`src/rtl/pic_priority_scheduler.sv`:
```
// 8259A-style interrupt scheduler: IRR/ISR, rotating fully nested priority, INTA sequencing, OCW2 EOI.
// Optional build macro SPECIAL_MASK_EN adds the SMM input (special mask mode).
module pic_priority_scheduler #(
    parameter int NUM_IR   = 8,
    parameter int RESET_LP = 7
) (
    input  logic              CLK,
    input  logic              RST,
    input  logic [NUM_IR-1:0] IR,
    input  logic [NUM_IR-1:0] IMR,
    input  logic              LTIM,
    input  logic              AEOI,
    input  logic              INTA,
    input  logic              EOI_VALID,
    input  logic [2:0]        EOI_CMD,
    input  logic [2:0]        EOI_LEVEL,
`ifdef SPECIAL_MASK_EN
    input  logic              SMM,
`endif
    output logic              INT,
    output logic [2:0]        INT_VEC,
    output logic              VEC_VALID,
    output logic [NUM_IR-1:0] IRR,
    output logic [NUM_IR-1:0] ISR
);

    typedef enum logic [1:0] {S_IDLE, S_ACK1, S_WAIT2, S_ACK2} state_t;

    state_t      r_state;
    logic [7:0]  r_irr, r_isr, r_ir_q;
    logic        r_inta_q, r_rotate_aeoi, r_int, r_vec_valid, r_spurious;
    logic [2:0]  r_lp, r_int_vec;

    logic        w_fall, w_ack1, w_aeoi_done, w_cand_ok, w_top_ok, w_eoi_lp_we;
    logic [2:0]  w_base, w_cand, w_top, w_eoi_lp;
    logic [7:0]  w_req, w_blk, w_req_rot, w_blk_rot, w_allow;
    logic [7:0]  w_ack_set, w_eoi_clr, w_aeoi_clr, w_irr_nxt, w_isr_nxt;

    // Rotated view: bit k of the result is level (k + sh) mod 8, so bit 0 is the highest priority.
    function automatic logic [7:0] rot_dn(input logic [7:0] v, input logic [2:0] sh);
        return 8'(({v, v} >> sh));
    endfunction

    function automatic logic [3:0] pick_first(input logic [7:0] rv, input logic [2:0] base);
        pick_first = 4'd0;
        for (int k = 7; k >= 0; k--) begin
            if (rv[k]) pick_first = {1'b1, 3'(k) + base};
        end
    endfunction

`ifdef SPECIAL_MASK_EN
    assign w_blk = SMM ? 8'h00 : r_isr;
    assign w_req = SMM ? (r_irr & ~IMR & ~r_isr) : (r_irr & ~IMR);
`else
    assign w_blk = r_isr;
    assign w_req = r_irr & ~IMR;
`endif

    assign w_base = r_lp + 3'd1;
    assign w_fall = r_inta_q & ~INTA;
    assign w_ack1 = (r_state == S_IDLE) && w_fall;
    assign w_aeoi_done = (r_state == S_ACK2) && INTA && AEOI && !r_spurious;

    always_comb begin
        // NOTE: every combinational output gets a default first so no latch is inferred.
        w_req_rot = rot_dn(w_req, w_base);
        w_blk_rot = rot_dn(w_blk, w_base);
        w_allow   = 8'hFF;
        for (int k = 7; k >= 0; k--) begin
            if (w_blk_rot[k]) w_allow = ~(8'hFF << k);
        end
        {w_cand_ok, w_cand} = pick_first(w_req_rot & w_allow, w_base);
        {w_top_ok, w_top}   = pick_first(rot_dn(r_isr, w_base), w_base);

        w_eoi_clr   = 8'h00;
        w_eoi_lp_we = 1'b0;
        w_eoi_lp    = EOI_LEVEL;
        if (EOI_VALID) begin
            case (EOI_CMD)
                3'b001: if (w_top_ok) w_eoi_clr = 8'd1 << w_top;
                3'b011: w_eoi_clr = 8'd1 << EOI_LEVEL;
                3'b101: if (w_top_ok) begin
                    w_eoi_clr   = 8'd1 << w_top;
                    w_eoi_lp_we = 1'b1;
                    w_eoi_lp    = w_top;
                end
                3'b111: begin
                    w_eoi_clr   = 8'd1 << EOI_LEVEL;
                    w_eoi_lp_we = 1'b1;
                end
                3'b110: w_eoi_lp_we = 1'b1;
                default: ;
            endcase
        end

        w_ack_set  = (w_ack1 && w_cand_ok) ? (8'd1 << w_cand) : 8'h00;
        w_aeoi_clr = w_aeoi_done ? (8'd1 << r_int_vec) : 8'h00;
        // An acknowledge set beats any clear of the same bit.
        w_isr_nxt  = (r_isr & ~(w_eoi_clr | w_aeoi_clr)) | w_ack_set;

        if (LTIM)
            w_irr_nxt = IR & ~w_ack_set;
        else
            w_irr_nxt = (r_irr | (IR & ~r_ir_q)) & ~w_ack_set
                        & ((r_state == S_ACK1) ? IR : 8'hFF);
    end

    always_ff @(posedge CLK) begin
        if (RST) begin
            r_state       <= S_IDLE;
            r_irr         <= 8'h00;
            r_isr         <= 8'h00;
            r_ir_q        <= 8'h00;
            r_inta_q      <= 1'b1;
            r_lp          <= 3'(RESET_LP);
            r_rotate_aeoi <= 1'b0;
            r_int         <= 1'b0;
            r_int_vec     <= 3'd0;
            r_vec_valid   <= 1'b0;
            r_spurious    <= 1'b0;
        end else begin
            // NOTE: all state updates are non-blocking so every branch sees pre-edge values.
            r_ir_q   <= IR;
            r_inta_q <= INTA;
            r_irr    <= w_irr_nxt;
            r_isr    <= w_isr_nxt;
            r_int    <= 1'b0;

            if (EOI_VALID && EOI_CMD == 3'b100) r_rotate_aeoi <= 1'b1;
            if (EOI_VALID && EOI_CMD == 3'b000) r_rotate_aeoi <= 1'b0;

            if (w_eoi_lp_we)
                r_lp <= w_eoi_lp;
            else if (w_aeoi_done && r_rotate_aeoi)
                r_lp <= r_int_vec;

            case (r_state)
                S_IDLE: begin
                    if (w_fall) begin
                        r_state    <= S_ACK1;
                        r_int_vec  <= w_cand_ok ? w_cand : 3'd7;
                        r_spurious <= !w_cand_ok;
                    end else begin
                        r_int <= w_cand_ok;
                    end
                end
                S_ACK1:  if (INTA) r_state <= S_WAIT2;
                S_WAIT2: if (w_fall) begin
                    r_state     <= S_ACK2;
                    r_vec_valid <= 1'b1;
                end
                S_ACK2:  if (INTA) begin
                    r_state     <= S_IDLE;
                    r_vec_valid <= 1'b0;
                end
                default: r_state <= S_IDLE;
            endcase
        end
    end

    assign INT       = r_int;
    assign INT_VEC   = r_int_vec;
    assign VEC_VALID = r_vec_valid;
    assign IRR       = r_irr;
    assign ISR       = r_isr;

endmodule

```
`config.mk`:
```
export PLATFORM = ihp-sg13g2
export DESIGN_NAME = pic_priority_scheduler
export DESIGN_NICKNAME = d
export VERILOG_FILES = /design/src/rtl/pic_priority_scheduler.sv
export SDC_FILE = /design/constraint.sdc
export NUM_CORES = 1
export LEC_CHECK = 0
export BUFFER_PORTS_ARGS = -buffer_cell sg13g2_buf_2
export CAP_MARGIN = 20
export CORE_ASPECT_RATIO = 1.1
export CORE_MARGIN = 20
export CORE_UTILIZATION = 45
export CTS_CLUSTER_DIAMETER = 40
export CTS_CLUSTER_SIZE = 5
export DETAILED_ROUTE_END_ITERATION = 8
export GPL_ROUTABILITY_DRIVEN = 0
export PLACE_DENSITY = 0.65
export SLEW_MARGIN = 0
export SYNTH_ARGS = -nofsm -noshare
export SYNTH_HDL_FRONTEND = slang
export SYNTH_SLANG_ARGS = --single-unit
```
`constraint.sdc`:
```
create_clock -name CLK -period 2.9 [get_ports CLK]
set_clock_uncertainty 0.05 [all_clocks]
set_input_delay 0.58 -clock CLK [delete_from_list [all_inputs] [get_ports CLK]]
set_output_delay 0.58 -clock CLK [all_outputs]
set_load 0.01 [all_outputs]
```
==> results of run 1 <==
==> tightest hold or removal path, delay by kind of cell (launching register included) <==
family | cells | cell delay (ps)
AO/OA/AOI/OAI | 1 | 50
AND/OR/NAND/NOR | 1 | 40
flip-flops | 1 | 180
==> flip-flops by register name (all words and copies together), names as in the netlist <==
register       flops
INT_VEC            3
r_rotate_aeoi      1
INT                1
ISR                8
r_lp               3
r_state            2
r_ir_q             8
r_spurious         1
VEC_VALID          1
r_inta_q           1
IRR                8
==> stage by stage <==
stage	hold WS, ps	instance area [um2]	setup WS [ps]	util	power [mW]
2_1_floorplan	229	7500	760	-	1.46
3_3_place_gp	244	7860	290	0.508	1.69
3_5_place_dp	249	7860	250	0.508	1.70
4_1_cts	261	8010	260	0.517	1.94
5_1_grt	289	8010	51.8	0.517	2.05
6_report	259	8010	250	0.517	1.95
==> cell usage after synthesis (3+ instances only) <==
master,n
and2_1,16
mux4_1,20
nand3_1,23
dfrbpq_1,37
or2_1,8
a21o_1,18
a221oi_1,29
nand2_1,33
nor4_1,7
inv_1,27
and3_1,7
nor3_1,11
xnor2_1,5
nor2b_1,26
o21ai_1,50
a21oi_1,26
nor2_1,37
a22oi_1,10
buf_8,3
mux2_1,44
buf_2,11
buf_1,26
nand2b_1,23
nand4_1,4
==> cells by family after synthesis <==
| kind of cell | share of synthesized area |
|---|---|
| muxes | 0.216 |
| other | 0.00100 |
| xor gates and xnor gates | 0.0100 |
| DFF | 0.250 |
| AOI/OAI and AO/OA | 0.200 |
| and+or+nand+nor | 0.251 |
| buffers and inverters | 0.0720 |
==> power by group through the flow <==
stage / combinational, mW / clock, mW / sequential [mW]
6_report: 0.918 / 0.234 / 0.794
3_3_place_gp: 0.890 / 0 / 0.801
3_5_place_dp: 0.896 / 0 / 0.802
5_1_grt: 0.991 / 0.262 / 0.801
2_1_floorplan: 0.675 / 0 / 0.784
4_1_cts: 0.901 / 0.242 / 0.794
==> layer usage <==
metal   wire length, um  vias up  track usage
Metal1                -     2065            -
Metal2             9450     1905        0.230
Metal3             7170      199        0.126
Metal4             1030        4      0.00304
Metal5               17        -            0
==> area by class of cell <==
type	instances	area (um2)
clock buffer	9	131
timing repair buffer	86	720
fill	954	7480
sequential	37	1810
clock inverter	3	16.3
multi-input combinational	407	4900
inverter	29	161
tie	37	269
==> how the worst max path moves through the flow <==
| stage | depth (start not counted) | slack, ps | startpoint | end |
|---|---|---|---|---|
| floorplan | 10 | 760 | IMR[5] | IRR[0]$_SDFF_PP0_ |
| global placement | 11 | 290 | IMR[1] | IRR[1]$_SDFF_PP0_ |
| detailed placement | 11 | 250 | IMR[1] | IRR[3]$_SDFF_PP0_ |
| CTS | 11 | 260 | r_lp[1]$_SDFFE_PP1P_ | IRR[3]$_SDFF_PP0_ |
| global route | 11 | 50 | r_lp[1]$_SDFFE_PP1P_ | IRR[0]$_SDFF_PP0_ |
| finish | 11 | 250 | r_lp[1]$_SDFFE_PP1P_ | IRR[0]$_SDFF_PP0_ |
==> impl_metrics.ini, run 1 <==
[pwr]
leakage_nw = 492
p_sw_frac = 0.353
vdd_drop_max_v = 0.00700
p_clk_frac = 0.120
power.switching_uw = 687
p_int_mw = 1.26
pwr-share-comb = 0.471
p_per_area_mw_per_mm2 = 243
pwr-share-seq = 0.408

[grt]
grt_pass1_vias = 4097
gr-total-overflow = 0
grt_max_degree = 9
grt_antenna_before_repair = 0
grt_usage = 0.0867
grt_pass1_wl_um = 28000

[yosys]
syn_inst = 514
ys_top_cells_by_area = dfrbpq_1 (25%), mux2_1 (11%), mux4_1 (11%), o21ai_1 (6.3%), a221oi_1 (5.8%)
syn_area_mm2 = 0.00724
yosys.area.top_type = dfrbpq_1
yosysWarnings = 1
synthFlopType = dfrbpq_1
synth.distinct_cells = 33
avgSynthCellArea_um2 = 14.1
synth-seq-cells = 37
ys_seq_area_frac = 0.250
synth_top_area_frac = 0.250

[cts]
clk_pin_slew_ps = 40
postCtsHoldBufs = 0
ctsResizeCount = 0
insertion_delay_ps = 230
postCtsSetupBuffers = 0
cts_tree = done
clockRootBuffer = buf_4
cts_buffers = 9
clock_sinks = 37
clockBufferDepth = 2
htree_levels = 3

[outcome]
status = finished clean

[sta]
tns_ps = 0
timing.fmax_mhz = 377
fanout_violations = 0
fin_crit_ps = 2650
hold_viol_final = 0
grt_setup_unrepaired = false
report.final.slew_viol_count = 0
fin_crit_sh = 0.914
relSlewSlack = 0.825
tightestPinTransition_ps = 440
setup_viol = 0

[floorplanning]
die_h_um = 173
core_mm2 = 0.0155
pin_count = 49
taps = 0
fp.dieArea_mm2 = 0.0278
rows = 34
die_w_um = 161
initial_utilization = 0.467

[route]
num_vias = 4173
drtIter0Drc = 280
ant_nets = 0
dr.pass1.iters = 5
vias_per_cell = 6.86
wl_per_cell_um = 29.1
drt_wl_total_um = 17700
drc_errors = 0

[hold_path]
min_from = r_spurious$_SDFFE_PP0P_
hold_class = reg2reg
hold_end = r_spurious$_SDFFE_PP0P_
whs_path_depth = 2

[critical_path]
slowest_stage = a221oi_1
crit_required_ps = 2940
crit_path_max_fanout = 8
critPathTopFamily = compound AO/OA/AOI/OAI gates
arrival_ps = 2690
ff2ff_setup_slack_ps = 250
critPathKind = reg2reg
crit_path_max_incr_delay_ps = 410
cp_common_cell = a221oi_1
start_kind = flop
cp_cell_sequence = buf_4 -> mux4_1 -> nor2_1 -> nand3_1 -> a221oi_1 -> buf_1 -> and3_1 -> a221oi_1 -> a221oi_1 -> buf_1 -> a221oi_1
reg2reg_depth = 11
critPathCaptureType = flop
regToRegStartpoint = r_lp[1]$_SDFFE_PP1P_
worstReg2RegEnd = IRR[0]$_SDFF_PP0_
cp.buffers_inverters = 3

[flow_run]
maxCapViolations = 0

[layout]
n_antenna_cell = 0
syn2layout_area_growth_pct = 10.6
final_cell_mix = o21ai_1 (50), buf_2 (49), mux2_1 (44)
finalNonFillerCells = 608
drive_above_1_share = 0.105
final_common_cell = o21ai_1
nets = 635

[placed_design]
placed_cells = 596
io_buffers = 48
place_hpwl_um = 14300
No activity file was read; power rests on OpenSTA's default activity.
==> run 2, diff against run 1 <==
Settings changed: RECOVER_POWER set to 50.
==> impl_metrics.ini, run 2 (synthesis gave the netlist of run 1 again) <==
[outcome]
status = finished clean

[grt]
gr-total-overflow = 0
grt_usage = 0.0867
grt_pass1_vias = 4097
grt_antenna_before_repair = 0
grt_max_degree = 9
grt_pass1_wl_um = 28000

[critical_path]
slowest_stage = a221oi_1
cp_cell_sequence = buf_4 -> mux4_1 -> nor2_1 -> nand3_1 -> a221oi_1 -> buf_1 -> and3_1 -> a221oi_1 -> a221oi_1 -> buf_1 -> a221oi_1
start_kind = flop
crit_required_ps = 2940
arrival_ps = 2680
crit_path_max_incr_delay_ps = 400
cp_common_cell = a221oi_1
cp.buffers_inverters = 3
critPathCaptureType = flop
crit_path_max_fanout = 8
critPathTopFamily = compound AO/OA/AOI/OAI gates
critPathKind = reg2reg

[placed_design]
io_buffers = 48
place_hpwl_um = 14300

[floorplanning]
initial_utilization = 0.467
rows = 34
taps = 0
die_h_um = 173
pin_count = 49
fp.dieArea_mm2 = 0.0278
core_mm2 = 0.0155
die_w_um = 161

[layout]
fill_cells = 962
drive_above_1_share = 0.0757
n_antenna_cell = 0
fin_util = 0.515
seq_area_mm2 = 0.00181
final_cell_mix = buf_1 (54), o21ai_1 (50), mux2_1 (44)
nets = 635
syn2layout_area_growth_pct = 10.2
final_common_cell = buf_1
multi_input_area_mm2 = 0.00490

[cts]
clock_sinks = 37
cts_tree = done
ctsResizeCount = 0
clockRootBuffer = buf_4
insertion_delay_ps = 230
cts_buffers = 9
postCtsSetupBuffers = 0
clockBufferDepth = 2
postCtsHoldBufs = 0
htree_levels = 3
clk_pin_slew_ps = 40

[sta]
setup_viol = 0
fanout_violations = 0
report.final.slew_viol_count = 0
fin_crit_ps = 2640
hold_viol_final = 0
grt_setup_unrepaired = false
tns_ps = 0
timing.fmax_mhz = 378
tightestPinTransition_ps = 427
relSlewSlack = 0.830
fin_crit_sh = 0.912

[route]
drtIter0Drc = 328
wl_per_cell_um = 29.0
ant_nets = 0
vias_per_cell = 6.83
dr.pass1.iters = 5
drc_errors = 0
drt_wl_total_um = 17600
num_vias = 4155

[pwr]
finalPower_mw = 1.94
vdd_drop_max_v = 0.00694
p_per_area_mw_per_mm2 = 243
leakage_nw = 492

[flow_run]
maxCapViolations = 0

[hold_path]
hold_class = reg2reg
[run 2: cell count changes in the layout (fill, tap and decap cells not counted)]
cell	before	now
buf_2	49	31
buf_1	36	54
[run 2: stage by stage]
step           setup WS, ps  std cells  hold WS, ps  cell area [um2]
6_report                255        608          260             7970
5_1_grt                51.8        608          289             7970
4_1_cts                 260        608          261             8010
3_5_place_dp            250        596          249             7860
3_3_place_gp            290        596          244             7860
2_1_floorplan           760        550          229             7500
[run 2: report_power, final]
part | total, mW | switching [mW] | internal (mW)
logic | 0.909 | 0.521 | 0.389
clock network | 0.234 | 0.117 | 0.117
registers | 0.794 | 0.0464 | 0.748
total | 1.94 | 0.685 | 1.25
[run 2: worst paths after layout]
check / startpoint / to / slack, ps / depth (start not counted)
worst max-delay path: r_lp[1]$_SDFFE_PP1P_ / IRR[0]$_SDFF_PP0_ / 260 / 11
worst max register to register: r_lp[1]$_SDFFE_PP1P_ / IRR[0]$_SDFF_PP0_ / 260 / 11
worst min-delay path: r_spurious$_SDFFE_PP0P_ / r_spurious$_SDFFE_PP0P_ / 260 / 2
worst min register to register: r_spurious$_SDFFE_PP0P_ / r_spurious$_SDFFE_PP0P_ / 260 / 2
[run 2: per-layer routing]
metal   GRT usage  wire length (um)
Metal3      0.126              7150
Metal4    0.00304              1120
Metal5          0                16
Metal2      0.230              9350
[run 2: final cells by class]
class,count,share of cell area
clock buffers,9,0.0164
clock inverters,3,0.00205
inverters,29,0.0203
multi-input cells,407,0.614
flip-flops and latches,37,0.227
tie cells,37,0.0337
repair buffers,86,0.0862
[run 2: tightest hold or removal path, stage by stage (launching register included)]
cell	delay, ps
dfrbpq_1	180
nand2_1	40
a21oi_1	50
==> run 3, diff against run 2 <==
Settings changed: ABC_AREA set to 1, PLACE_DENSITY 0.65 to not set, PLACE_DENSITY_LB_ADDON set to 0.15.
==> impl_metrics.ini, run 3 <==
[critical_path]
arrival_ps = 2740
slowest_stage = dfrbpq_1
cp_common_cell = nand2_1
crit_path_max_incr_delay_ps = 270
crit_path_max_fanout = 8
crit_required_ps = 2960
critPathKind = reg2reg
start_kind = flop
critPathCaptureType = flop
cp_cell_sequence = inv_1 -> buf_1 -> nand2_1 -> nand2_1 -> nand2_1 -> nand2_1 -> o21ai_1 -> inv_1 -> a21oi_1 -> nand3_1 -> nand3_1 -> o21ai_1 -> a21oi_1 -> o21ai_1 -> nor2_1 -> nand2_1 -> a21oi_1 -> nand2b_1 -> a21oi_1

[yosys]
ys_seq_area_frac = 0.305
avgSynthCellArea_um2 = 11.1
synth.distinct_cells = 32
ys_top_cells_by_count = nand2_1 (101), inv_1 (72), nor2_1 (65), nand3_1 (56), a21oi_1 (54)
yosys.cell_count.top_type = nand2_1
ys_top_cells_by_area = dfrbpq_1 (30%), nand2_1 (12%), nand3_1 (8.5%), a21oi_1 (8.2%), nor2_1 (7.9%)
syn_inst = 534
syn_area_mm2 = 0.00594
synth_top_area_frac = 0.305
yosys.area.top_type = dfrbpq_1
synthFlopType = dfrbpq_1
yosysWarnings = 1
synth-seq-cells = 37

[cts]
cts_tree = done
postCtsHoldBufs = 0
clockRootBuffer = buf_4
cts_buffers = 9
clk_pin_slew_ps = 40
htree_levels = 3
insertion_delay_ps = 230
clockBufferDepth = 2
clock_sinks = 37

[route]
num_vias = 3654
dr_wl_metal3_um = 5520
wl_per_cell_um = 21.1
drtIter0Drc = 238
drc_errors = 0
wl_metal2_um = 7410
drt_wl_total_um = 13400
wl_metal4_um = 503
vias_per_cell = 5.75
ant_nets = 0
dr.pass1.iters = 4

[sta]
relSlewSlack = 0.832
report.final.slew_viol_count = 0
holdWs_ps = 260
fin_crit_ps = 2680
hold_viol_final = 0
fin_crit_sh = 0.924
fanout_violations = 0
tightestPinTransition_ps = 421
setup_viol = 0
timing.fmax_mhz = 373

[floorplanning]
die_w_um = 150
die_h_um = 161
rows = 31
taps = 0
fp.dieArea_mm2 = 0.0240
core_mm2 = 0.0128
pin_count = 49
initial_utilization = 0.466

[placed_design]
place_hpwl_um = 11300
io_buffers = 48

[pwr]
leakage_nw = 385
p_per_area_mw_per_mm2 = 279
finalPower_mw = 1.88
vdd_drop_max_v = 0.00347

[grt]
gr-total-overflow = 0
grt_max_degree = 9
grt_antenna_before_repair = 0
grt_pass1_vias = 3500
grt_usage = 0.0771
grt_pass1_wl_um = 21400

[flow_run]
maxCapViolations = 0

[hold_path]
hold_class = reg2reg

[layout]
final_cell_mix = nand2_1 (101), inv_1 (75), nor2_1 (64)
syn2layout_area_growth_pct = 13.8
n_antenna_cell = 0
final_common_cell = nand2_1
fin_util = 0.530
drive_above_1_share = 0.0991
nets = 663

[outcome]
status = finished clean
## run 3: final cells by class
cell class	count	area [um2]
Sequential cell	37	1810
Timing Repair Buffer	73	591
Inverter	73	399
Fill cell	832	6010
Clock inverter	3	16.3
Multi-Input combinational cell	404	3540
Clock buffer	9	131
Tie cell	37	269
## run 3: per-stage QoR
step,setup TNS [ps],setup slack (ps),area (um2),instances
3_3_place_gp,0,306,6630,623
5_1_grt,-0.349,-0.349,6760,636
6_report,0,222,6760,636
4_1_cts,0,262,6780,635
3_5_place_dp,0,285,6630,623
2_1_floorplan,0,817,6210,570
## run 3: path summary, 6_finish.rpt
kind / end / startpoint / cells after the start / slack (ps)
setup reg to reg: ISR[1]$_SDFF_PP0_ / r_lp[0]$_SDFFE_PP1P_ / 19 / 220
setup / recovery: ISR[1]$_SDFF_PP0_ / r_lp[0]$_SDFFE_PP1P_ / 19 / 220
hold / removal: r_state[0]$_SDFFE_PP0P_ / r_inta_q$_SDFF_PP1_ / 2 / 260
hold reg to reg: r_state[0]$_SDFFE_PP0P_ / r_inta_q$_SDFF_PP1_ / 2 / 260
## run 3: repair_timing
| item | in CTS | in global routing |
|---|---|---|
| setup buffers | 0 | 1 |
| setup endpoints to repair | 0 | 12 |
| gates resized for setup | 0 | 1 |
## run 3: worst max-delay path: cells and delay by family, from the launching register on
family / cells / cell delay (ps)
AOI/OAI and AO/OA: 7 / 930
and+or+nand+nor: 9 / 820
buffers and inverters: 3 / 500
DFF: 1 / 270
## run 3: logic make-up (layout without fill, tap and decap cells)
family,count (synthesis),count (layout),synth area share
and+or+nand+nor,290,290,0.405
AOI/OAI and AO/OA,106,106,0.169
buffers and inverters,92,158,0.0983
DFF,37,37,0.305
xor gates and xnor gates,5,5,0.0122
muxes,3,3,0.00916
other,1,37,0.00122
## run 3: where the power goes
part           switching, mW  internal (mW)  total (mW)
Clock                  0.121          0.117       0.238
Combinational          0.566          0.288       0.855
Sequential            0.0378          0.754       0.792
Total                  0.725           1.16        1.88
## run 3: layer usage
metal   part of all wire  up-vias  global-route usage
Metal1                 -     1934                   -
Metal5           0.00074        -                   0
Metal2              0.55     1625               0.206
Metal3              0.41       93               0.112
Metal4             0.037        2            0.000190
